File: config.mk
export PLATFORM = ihp-sg13g2
export DESIGN_NAME = muldiv_unit
export DESIGN_NICKNAME = d
export VERILOG_FILES = /design/src/rtl/muldiv_unit.sv
export SDC_FILE = /design/constraint.sdc
export NUM_CORES = 1
export LEC_CHECK = 0
export BUFFER_PORTS_ARGS = -buffer_cell sg13g2_buf_4
export CORE_AREA = 20 20 287 224
export CTS_CLUSTER_SIZE = 6
export DETAILED_ROUTE_END_ITERATION = 10
export DIE_AREA = 0 0 307 244
export PLACE_DENSITY = 0.85
export SETUP_SLACK_MARGIN = 0.1
export SLEW_MARGIN = 20
export SYNTH_ARGS = -nofsm -noshare
export SYNTH_HDL_FRONTEND = slang
export SYNTH_SLANG_ARGS = --single-unit
File: constraint.sdc
create_clock -name clk -period 6.5 [get_ports clk]
set_input_delay 0.65 -clock clk [delete_from_list [all_inputs] [get_ports clk]]
set_output_delay 0.65 -clock clk [all_outputs]
set_load 0.005 [all_outputs]
File: src/rtl/muldiv_unit.sv
// Iterative MIPS multiply/divide unit with architectural HI/LO registers.
// One shift-add (multiply) or restoring-divide step per cycle; results carry sign fix-up.
module muldiv_unit #(
    parameter int WIDTH = 32
) (
    input  logic             clk,
    input  logic             rst,
    input  logic             start,
    input  logic [1:0]       op,
    input  logic [WIDTH-1:0] a,
    input  logic [WIDTH-1:0] b,
    input  logic             hi_we,
    input  logic             lo_we,
    input  logic [WIDTH-1:0] wd,
    output logic             busy,
    output logic             done,
    output logic             div_by_zero,
    output logic [WIDTH-1:0] hi,
    output logic [WIDTH-1:0] lo
);

    localparam int CW = $clog2(WIDTH + 1);

    typedef enum logic [1:0] {
        S_IDLE,
        S_CALC,
        S_DONE
    } state_t;

    state_t             state;
    state_t             state_nx;
    logic [CW-1:0]      cnt;
    logic               is_div;
    logic               neg_res;
    logic               neg_rem;
    logic [WIDTH-1:0]   mag_b;
    logic [2*WIDTH-1:0] acc;

    logic               launch;
    logic               finish;
    logic               wr_ok;

    logic               a_neg;
    logic               b_neg;
    logic [WIDTH-1:0]   a_mag;
    logic [WIDTH-1:0]   b_mag;

    logic [WIDTH:0]     mul_sum;
    logic [2*WIDTH-1:0] mul_nx;
    logic [WIDTH:0]     div_sh;
    logic               div_ge;
    logic [WIDTH-1:0]   div_sub;
    logic [2*WIDTH-1:0] div_nx;
    logic [2*WIDTH-1:0] acc_nx;
    logic [2*WIDTH-1:0] prod_neg;
    logic [WIDTH-1:0]   quo;
    logic [WIDTH-1:0]   rem;
    logic [WIDTH-1:0]   res_hi;
    logic [WIDTH-1:0]   res_lo;
    logic               zero_div;

    always_ff @(posedge clk or posedge rst) begin
        if (rst) begin
            state <= S_IDLE;
        end else begin
            state <= state_nx;
        end
    end

    always_comb begin
        state_nx = state;
        launch   = 1'b0;
        finish   = 1'b0;
        wr_ok    = 1'b0;
        unique case (state)
            S_IDLE, S_DONE: begin
                wr_ok = 1'b1;
                if (start) begin
                    launch   = 1'b1;
                    state_nx = S_CALC;
                end else begin
                    state_nx = S_IDLE;
                end
            end
            S_CALC: begin
                if (cnt == CW'(1)) begin
                    finish   = 1'b1;
                    state_nx = S_DONE;
                end
            end
            default: state_nx = S_IDLE;
        endcase
    end

    // Operand magnitudes; the most-negative value maps onto itself, which is the correct unsigned magnitude.
    always_comb begin
        a_neg = op[0] & a[WIDTH-1];
        b_neg = op[0] & b[WIDTH-1];
        a_mag = a_neg ? -a : a;
        b_mag = b_neg ? -b : b;
    end

    always_comb begin
        mul_sum = {1'b0, acc[2*WIDTH-1:WIDTH]} + (acc[0] ? {1'b0, mag_b} : '0);
        mul_nx  = {mul_sum, acc[WIDTH-1:1]};

        div_sh  = {acc[2*WIDTH-1:WIDTH], acc[WIDTH-1]};
        div_ge  = div_sh >= {1'b0, mag_b};
        div_sub = div_sh[WIDTH-1:0] - mag_b;
        div_nx  = {(div_ge ? div_sub : div_sh[WIDTH-1:0]), acc[WIDTH-2:0], div_ge};

        acc_nx   = is_div ? div_nx : mul_nx;
        prod_neg = -acc_nx;
        quo      = acc_nx[WIDTH-1:0];
        rem      = acc_nx[2*WIDTH-1:WIDTH];
        zero_div = is_div && (mag_b == '0);

        if (is_div) begin
            res_lo = neg_res ? -quo : quo;
            res_hi = neg_rem ? -rem : rem;
        end else if (neg_res) begin
            res_lo = prod_neg[WIDTH-1:0];
            res_hi = prod_neg[2*WIDTH-1:WIDTH];
        end else begin
            res_lo = acc_nx[WIDTH-1:0];
            res_hi = acc_nx[2*WIDTH-1:WIDTH];
        end
    end

    always_ff @(posedge clk or posedge rst) begin
        if (rst) begin
            cnt         <= '0;
            is_div      <= 1'b0;
            neg_res     <= 1'b0;
            neg_rem     <= 1'b0;
            mag_b       <= '0;
            acc         <= '0;
            busy        <= 1'b0;
            done        <= 1'b0;
            div_by_zero <= 1'b0;
            hi          <= '0;
            lo          <= '0;
        end else begin
            busy <= (state_nx == S_CALC);
            done <= (state_nx == S_DONE);

            if (launch) begin
                is_div  <= op[1];
                neg_res <= a_neg ^ b_neg;
                neg_rem <= a_neg;
                mag_b   <= b_mag;
                acc     <= {{WIDTH{1'b0}}, a_mag};
                cnt     <= CW'(WIDTH);
            end else if (state == S_CALC) begin
                acc <= acc_nx;
                cnt <= cnt - CW'(1);
            end

            // Result load and mthi/mtlo are mutually exclusive: writes are only honoured outside CALC.
            if (finish) begin
                div_by_zero <= zero_div;
                if (!zero_div) begin
                    hi <= res_hi;
                    lo <= res_lo;
                end
            end else if (wr_ok) begin
                if (hi_we) begin
                    hi <= wd;
                end
                if (lo_we) begin
                    lo <= wd;
                end
            end
        end
    end

endmodule

==> flow_metrics.tcl, run 1 <==
set metrics [dict create \
    clk_pin_slew_ps 30 \
    final-setup-viol-count 0 \
    synth_top_area_share_pct 26.5 \
    ios 170 \
    synthXorXnorAreaFrac_pct 9.05 \
    cts_htree_levels 5 \
    cts_max_path_buffers 3 \
    grt_max_degree 17 \
    grt_pass1_vias 17700 \
    finalCritPeriodShare_pct 65.8 \
    wirelength_metal2_microns 35400 \
    antenna_cells 0 \
    final-hold-violation-count 0 \
    synth_compound_area_share_pct 21.5 \
    cts_setup_buffers 0 \
    cts_made_buffers 49 \
    ys_seq_area_share_pct 26.5 \
    crit_type "reg -> reg" \
    yosysTopAreaCell "dfrbpq_1" \
    ys_seq_elements 172 \
    layout_min_cycle_time_ps 4280 \
    critPathMaxFanout 8 \
    synth-simple-area-share_pct 25.6 \
    status "finished with violations" \
    dieWidth_microns 307 \
    cts_tree "built" \
    core_sq_um 53400 \
    fillers 2693 \
    clock_latency_ps 380 \
    vias 18600 \
    fin_skew_ps 15.3 \
    grtUsageTotal_pct 13.8 \
    cp-start-kind "flop" \
    row_count 53 \
    cts-hold-fix-buffers 0 \
    violations "max-fanout violations" \
    fmax_ghz 0.234 \
    grt_pass1_wl_microns 122000 \
    drcViolationCount 0 \
    synthCells 2462 \
    cp_data_arrival_time_ps 4520 \
    synth_comb_area_leader "simple AND/OR/NAND/NOR gates" \
    final_net_count 2699 \
    yosys_warnings 1 \
    syn_nets 2565 \
    tns_ps 0 \
    synth_common_cells "302 x o21ai_1, 258 x nand2_1, 207 x nor2_1" \
    synth_area_leaders "dfrbpq_1 27%, o21ai_1 8.6%, nand2_1 5.9%" \
    cts_sinks 172 \
    min_path_type "reg -> reg" \
    final_cell_area_sq_um 33900 \
    drv_fanout 1 \
    drv_slew 0 \
    dp_hpwl_microns 65500 \
    synth_cell_types 41 \
    antenna_left 0 \
    wl_metal4_microns 6740 \
    finalNonFillerCells 2606 \
    drive_gt1_share_pct 10.3 \
    route.metal3.wl_microns 38000 \
    grt_overflow 0 \
    numPortBuffers 169 \
    wl_per_cell_microns 31.0 \
    yosysMostFrequentCell "o21ai_1" \
    avgSynthCellArea_sq_um 12.9 \
    synthMuxAreaShare_pct 4.23 \
    place_inst 2545 \
    max_slew_margin_pct 63.6 \
    drtIter0Drc 1468 \
    worst_slew_pin_slew_ps 912 \
    taps 0 \
    maxCapViolations 0 \
    placed_cell_area_sq_um 32300 \
    gp_congestion 0.576 \
    first_pass_iters 5 \
    rsz0062_at_grt "no" \
    synth_area_sq_um 31800 \
    ys.flop_type "dfrbpq_1" \
    root_buffer "buf_8" \
    antenna_found_initial 0 \
    dieHeight_microns 244 \
    area_growth_pct 6.70 \
    start_util_pct 59.5 \
    viasPerCell 7.15 \
    critical_path_required_ps 6740 \
    dieArea_sq_um 74900 \
    wl_microns 80900 \
    critPathCaptureType "flop" \
    ctsResizeCount 0 \
]
-- sequential cells by signal, indices dropped and copies added, names as in the netlist --
name and cells:
neg_rem 1, lo 32, div_by_zero 1, neg_res 1
is_div 1, acc 64, cnt 6, mag_b 32
done 1, hi 32, state 1
-- through the flow --
step | util (%) | hold WS (ps) | setup WS (ps)
after CTS | 63.5 | 290 | 2410
after global placement | 60.5 | 277 | 2610
after floorplan | - | 270 | 2720
final | 63.5 | 292 | 2220
after global routing | 63.5 | 311 | 2040
after detailed placement | 60.5 | 283 | 2420
-- worst paths after layout --
check,from,end,slack (ps),cells past startpoint
worst min-delay path,hi[13]$_DFFE_PP0P_,hi[13]$_DFFE_PP0P_,290,2
min in group asynchronous,rst,acc[59]$_DFFE_PP0P_,660,2
worst min register to register,hi[13]$_DFFE_PP0P_,hi[13]$_DFFE_PP0P_,290,2
worst max register to register,acc[0]$_DFFE_PP0P_,hi[31]$_DFFE_PP0P_,2220,18
max in group asynchronous,rst,mag_b[7]$_DFFE_PP0P_,4440,8
worst max-delay path,acc[0]$_DFFE_PP0P_,hi[31]$_DFFE_PP0P_,2220,18
-- placed cells by master (no fill, tap or decap), drive strengths merged, types with 14 or more instances in the layout --
cell    synthesis  routed
nand2         260     260
a221oi         52      52
and3           27      27
o21ai         302     302
nor2          211     211
or2            24      24
nand3b         14      14
mux2           74      74
xnor2         122     122
a22oi          86      86
nand2b         58      58
xor2           76      76
nor2b          31      31
a21o           54      54
inv           113     125
nand3          72      72
and2           53      53
a21oi         184     184
buf           307     439
dfrbpq        172     172
nor4           35      35
or3            14      14
nor3           61      61
nand4          36      36
-- critical path, stage by stage (launching register included) --
cell      delay, ps
dfrbpq_1        240
buf_1           240
o21ai_1          90
a21oi_1         140
a22oi_1         100
nor4_1          750
a221oi_1        380
a22oi_1         150
mux2_1          210
xnor2_1         110
a221oi_1        350
nand4_1         320
nor4_2          220
nand4_1         250
nor2_1          150
nand3_1         110
o21ai_1         160
xnor2_1         120
o21ai_1          60
-- routing by layer --
layer,track usage [%],part of all wire [%],vias to the layer above
Metal5,0.321,0.95,-
Metal4,0.941,8.3,54
Metal3,23.5,47,1243
Metal2,31.4,44,8538
Metal1,-,-,8789
-- area by class of cell --
cell class	instances	area [sq um]	share of cell area (%)
sequential	172	8430	24.9
clock buffer	49	1500	4.44
inverter	113	640	1.89
multi-input combinational	1870	19200	56.6
clock inverter	12	65.3	0.193
timing repair buffer	390	4060	12.0
-- kinds of logic after synthesis --
| logic type | Yosys count |
|---|---|
| AOI/OAI and AO/OA | 678 |
| xor gates and xnor gates | 198 |
| buffers and inverters | 420 |
| DFF | 172 |
| muxes | 74 |
| and+or+nand+nor | 920 |
Power of run 1 is left out: the tool's default activity adds up to more than one toggle a clock period on the data nets, which glitch-free logic cannot reach.
==> run 2: changes to the inputs <==
--- a/config.mk
+++ b/config.mk
@@ -5,12 +5,13 @@
 export SDC_FILE = /design/constraint.sdc
 export NUM_CORES = 1
 export LEC_CHECK = 0
+export ABC_AREA = 1
 export BUFFER_PORTS_ARGS = -buffer_cell sg13g2_buf_4
-export CORE_AREA = 20 20 287 224
+export CORE_AREA = 20 20 282 220
 export CTS_CLUSTER_SIZE = 6
 export DETAILED_ROUTE_END_ITERATION = 10
-export DIE_AREA = 0 0 307 244
-export PLACE_DENSITY = 0.85
+export DIE_AREA = 0 0 302 240
+export PLACE_DENSITY = 0.84
 export SETUP_SLACK_MARGIN = 0.1
 export SLEW_MARGIN = 20
 export SYNTH_ARGS = -nofsm -noshare
==> constraint.sdc (replaced) <==
create_clock -name clk -period 3.9 [get_ports clk]
set_input_delay 0.39 -clock clk [delete_from_list [all_inputs] [get_ports clk]]
set_output_delay 0.39 -clock clk [all_outputs]
set_load 0.005 [all_outputs]
==> run 2 against run 1 <==
Effect of this change: the run ends with max-fanout violations, negative setup slack unresolved; final cell count increased by 15%; routed wire length increased by 7.7%; die area decreased by 3.2%; critical path depth increased by 32; worst setup slack got worse by 3000 ps; synthesized cell count decreased by 5.7%; non-clock buffer count increased by 390.
==> flow_metrics.tcl, run 2 <==
set metrics [dict create \
    area_growth_pct 21.6 \
    avgSynthCellArea_sq_um 12.3 \
    synth_common_cells "336 x nand2_1, 258 x inv_1, 253 x a21oi_1" \
    reg2reg_from "acc[33]$_DFFE_PP0P_" \
    yosysTopAreaCell "dfrbpq_1" \
    numPortBuffers 169 \
    syn_nets 2425 \
    fillers 2374 \
    cts_sinks 172 \
    drcViolationCount 0 \
    cp_data_arrival_time_ps 4910 \
    vias 20000 \
    rr_worst_depth 50 \
    drive_gt1_share_pct 17.7 \
    max_stage_delay_ps 250 \
    critPathCaptureType "flop" \
    critPathMaxFanout 4 \
    first_pass_iters 7 \
    dp_hpwl_microns 60300 \
    layout_min_cycle_time_ps 4650 \
    synth_area_sq_um 28600 \
    violations "max-fanout violations, negative setup slack" \
    cts_made_buffers 49 \
    synth_area_leaders "dfrbpq_1 29%, nand2_1 8.5%, a21oi_1 8.0%" \
    viasPerCell 6.67 \
    wl_metal4_microns 12000 \
    cts_max_path_buffers 3 \
    final_net_count 3086 \
    min_path_type "in -> reg" \
    finalCritPeriodShare_pct 119 \
    pre_cts_slack_ps -99.8 \
    taps 0 \
    max_slew_margin_pct 80.9 \
    fmax_ghz 0.215 \
    setup_slack_ps -755 \
    crit_start "acc[33]$_DFFE_PP0P_" \
    yosysMostFrequentCell "nand2_1" \
    rrSetupSlack_ps -750 \
    dieWidth_microns 302 \
    layout_commonest_cell "buf_1" \
    largest-register "acc" \
    finalNonFillerCells 2993 \
    r2r-end "hi[30]$_DFFE_PP0P_" \
    clock_latency_ps 390 \
    start_util_pct 55.6 \
    wl_microns 87100 \
    post-route-util_pct 67.6 \
    place_inst 2636 \
    fin_skew_ps 23.1 \
    crit_type "reg -> reg" \
    largest_reg_flops 64 \
    synthCells 2322 \
    critPathMostFrequentCell "buf_1" \
    cts-hold-fix-buffers 0 \
    cts_htree_levels 5 \
    antenna_left 0 \
    wirelength_metal2_microns 36300 \
    grt_pass1_wl_microns 122000 \
    ys.flop_type "dfrbpq_1" \
    worst_slew_pin_slew_ps 478 \
    drv_slew 0 \
    drv_fanout 1 \
    clk_pin_slew_ps 30 \
    yosys_warnings 1 \
    status "finished with violations" \
    row_count 52 \
    root_buffer "buf_8" \
    grt_max_degree 17 \
    maxCapViolations 0 \
    critPathCapture "hi[30]$_DFFE_PP0P_" \
    highest_layer "Metal5" \
    rsz0062_at_grt "yes" \
    gp_congestion 0.570 \
    grtUsageTotal_pct 14.1 \
    core_sq_um 51400 \
    ios 170 \
    cp-start-kind "flop" \
    drtIter0Drc 2134 \
    route.metal3.wl_microns 38000 \
    antenna_found_initial 0 \
    wl_per_cell_microns 29.1 \
    final-setup-viol-count 39 \
    synth_top_area_share_pct 29.5 \
    final-hold-violation-count 0 \
    synth_cell_types 34 \
    holdWs_ps 208 \
    grt_pass1_vias 17800 \
    layout_common_cells "559 x buf_1, 299 x nand2_1, 267 x inv_1, 235 x a21oi_1, 222 x nor2_1" \
    ys_seq_elements 172 \
    antenna_cells 0 \
    slowest_stage "dfrbpq_1" \
    ys_seq_area_share_pct 29.5 \
    critical_path_required_ps 4160 \
    dieHeight_microns 240 \
    dieArea_sq_um 72500 \
    cts_tree "built" \
    grt_overflow 0 \
]
[run 2: changes by cell type in the layout (fill, tap and decap cells not counted), sizes merged, moves of 60 or more]
cell and change:
o21ai -134, inv +182, nand2 +163, xnor2 -63, buf +390, mux2 -74
xor2 -60, nand3 +108, a21oi +82
[run 2: how the worst min path moves through the flow]
stage | start | endpoint | slack, ps | depth (start not counted)
finish | b[31] | mag_b[31]$_DFFE_PP0P_ | 210 | 3
global route | b[14] | mag_b[14]$_DFFE_PP0P_ | 160 | 3
detailed placement | lo[3]$_DFFE_PP0P_ | lo[3]$_DFFE_PP0P_ | 290 | 2
CTS | b[31] | mag_b[31]$_DFFE_PP0P_ | 180 | 3
floorplan | cnt[4]$_DFFE_PP0P_ | cnt[4]$_DFFE_PP0P_ | 270 | 2
global placement | div_by_zero$_DFFE_PP0P_ | div_by_zero$_DFFE_PP0P_ | 290 | 2
[run 2: routing by layer]
layer / track usage (%) / up-vias
Metal5: 0.0907 / -
Metal4: 1.20 / 109
Metal3: 24.0 / 1866
Metal2: 32.0 / 8982
Metal1: - / 8998
[run 2: per-stage QoR]
step / area (sq um) / setup TNS [ps]
floorplan: 28600 / 0
global placement: 30400 / 0
detailed placement: 30400 / -436
CTS: 33500 / -43.9
global route: 34800 / -26660
finish: 34800 / -20220
[run 2: area by class of cell]
class | instances | area, sq um | share of cell area [%]
multi-input combinational | 1685 | 15800 | 45.4
sequential | 172 | 8440 | 24.3
timing repair buffer | 780 | 7240 | 20.8
inverter | 295 | 1740 | 5.00
clock buffer | 49 | 1500 | 4.33
clock inverter | 12 | 65.3 | 0.188
[run 2: cell families after synthesis]
group | after synthesis | synth area share (%)
AO/OA/AOI/OAI | 518 | 17.4
buffers and inverters | 465 | 16.6
flip-flops | 172 | 29.5
AND/OR/NAND/NOR | 1092 | 32.8
XOR/XNOR | 75 | 3.81
[run 2: repair_timing]
item                                    in CTS  in global routing
endpoints found under the setup margin      29                 78
pin swaps                                   40                 66
gates resized for setup                     33                109
setup buffers                              185                111
[run 2: critical path: cells and delay by family (launching register included)]
kind / cells / cell delay, ps
buffers and inverters: 34 / 2500
and+or+nand+nor: 13 / 1480
AOI/OAI and AO/OA: 3 / 290
DFF: 1 / 250
Power of run 2 is left out for the same reason.
==> run 3: changes to the inputs <==
--- a/config.mk
+++ b/config.mk
@@ -12,6 +12,7 @@
 export DETAILED_ROUTE_END_ITERATION = 10
 export DIE_AREA = 0 0 302 240
 export PLACE_DENSITY = 0.84
+export RECOVER_POWER = 25
 export SETUP_SLACK_MARGIN = 0.1
 export SLEW_MARGIN = 20
 export SYNTH_ARGS = -nofsm -noshare
==> run 3 against run 2 <==
Effect of this change: the run still ends with max-fanout violations, negative setup slack unresolved; sequential share of layout area is essentially flat; global-route usage is the same; via count shrank 0.16%; first-iteration DRC count is essentially flat; worst hold slack lost 1.1 ps; final cell count is the same; critical path type unchanged; critical endpoint unchanged.
==> flow_metrics.tcl, run 3 (synthesis results as in run 2) <==
set metrics [dict create \
    status "finished with violations" \
    layout_common_cells "560 x buf_1, 299 x nand2_1, 267 x inv_1, 235 x a21oi_1, 222 x nor2_1" \
    final-setup-viol-count 38 \
    cp_data_arrival_time_ps 4920 \
    rsz0062_at_grt "yes" \
    maxCapViolations 0 \
    row_count 52 \
    cp-start-kind "flop" \
    fmax_ghz 0.215 \
    root_buffer "buf_8" \
    critPathCaptureType "flop" \
    dieWidth_microns 302 \
    gp_congestion 0.570 \
    worst_slew_pin_slew_ps 475 \
    cp_num_buf_inv 34 \
    slowest_stage "dfrbpq_1" \
    min_to "mag_b[31]$_DFFE_PP0P_" \
    vias 19900 \
    fillers 2375 \
    first_pass_iters 5 \
    final_net_count 3086 \
    clk_pin_slew_ps 30 \
    cts_made_buffers 49 \
    dieArea_sq_um 72500 \
    seqCellArea_sq_um 8440 \
    final-hold-violation-count 0 \
    critPathMaxFanout 4 \
    wl_microns 87100 \
    taps 0 \
    ios 170 \
    grt-busiest-layer "Metal2" \
    grtUsageTotal_pct 14.1 \
    drv_slew 0 \
    violations "max-fanout violations, negative setup slack" \
    metal3_usage_pct 24.0 \
    crit_type "reg -> reg" \
    dp_hpwl_microns 60300 \
    cts_tree "built" \
    reg2reg_from "acc[33]$_DFFE_PP0P_" \
    min_path_type "in -> reg" \
    antenna_cells 0 \
    drive_gt1_share_pct 17.7 \
    antenna_left 0 \
    cts_htree_levels 5 \
    post-route-util_pct 67.6 \
    wl_per_cell_microns 29.1 \
    dieHeight_microns 240 \
    use_metal4_pct 1.20 \
    grt_overflow 0 \
    holdWs_ps 207 \
    clock_latency_ps 390 \
    drcViolationCount 0 \
    largest_reg_flops 64 \
    min_path_cells 3 \
    drv_fanout 1 \
    setup_slack_ps -760 \
    core_sq_um 51400 \
    grt_pass1_wl_microns 122000 \
    cts_sinks 172 \
    hold_start "b[31]" \
    layout_min_cycle_time_ps 4660 \
    r2r-end "hi[30]$_DFFE_PP0P_" \
    grt_pass1_vias 17800 \
    rr_worst_depth 50 \
    critical_path.top_delay_family "buffers and inverters" \
    layout_commonest_cell "buf_1" \
    metal2_usage_pct 32.0 \
    multiInputGateArea_sq_um 15800 \
    tns_ps -20170 \
    max_slew_margin_pct 81.1 \
    cts_max_path_buffers 3 \
    finalCritPeriodShare_pct 119 \
    critical_path_required_ps 4160 \
    viasPerCell 6.66 \
    rrSetupSlack_ps -760 \
    grt_max_degree 17 \
    antenna_found_initial 0 \
    fin_skew_ps 22.6 \
    start_util_pct 55.6 \
    drtIter0Drc 2132 \
    largest-register "acc" \
    max_stage_delay_ps 250 \
    numPortBuffers 169 \
    critPathMostFrequentCell "buf_1" \
    area_growth_pct 21.6 \
]
-- run 3: changes by cell type in the layout (fill, tap and decap cells not counted) --
cell and delta:
buf_1 +1, buf_2 -1, buf_4 -1, dlygate4sd2_1 +1
-- run 3: worst max path at each step --
stage | cells past startpoint | from | slack, ps | to
2_1_floorplan | 1 | rst | 380 | acc[0]$_DFFE_PP0P_
3_3_place_gp | 42 | acc[0]$_DFFE_PP0P_ | 70 | hi[30]$_DFFE_PP0P_
3_5_place_dp | 40 | mag_b[2]$_DFFE_PP0P_ | -100 | hi[28]$_DFFE_PP0P_
4_1_cts | 43 | acc[0]$_DFFE_PP0P_ | -10 | hi[27]$_DFFE_PP0P_
5_1_grt | 45 | mag_b[3]$_DFFE_PP0P_ | -870 | hi[28]$_DFFE_PP0P_
6_report | 50 | acc[33]$_DFFE_PP0P_ | -760 | hi[30]$_DFFE_PP0P_
-- run 3: layout make-up --
cell class | instances | share of cell area [%]
sequential | 172 | 24.3
timing repair buffer | 780 | 20.8
clock buffer | 49 | 4.33
clock inverter | 12 | 0.188
inverter | 295 | 5.00
multi-input combinational | 1685 | 45.4
-- run 3: through the flow --
stage	area [sq um]	std cells	worst slack (ps)
after floorplan	28600	2322	379
after global placement	30400	2636	69.1
after detailed placement	30400	2636	-99.8
after CTS	33500	2882	-13.6
after global routing	34800	2993	-871
final	34800	2993	-760
-- run 3: per-layer routing --
layer | share of wire, % | wire (microns)
Metal5 | 0.95 | 825
Metal4 | 14 | 12000
Metal3 | 44 | 38100
Metal2 | 42 | 36300
-- run 3: repair_timing --
action                     in CTS  in global routing
pin swaps                      40                 66
hold buffers                    0                  0
setup buffers                 185                111
resized for setup              33                109
setup endpoints to repair      29                 78
-- run 3: worst min-delay path: stages --
cell     delay (ps)
buf_4            60
nand3_1          50
o21ai_1          40
Power of run 3 is left out for the same reason.
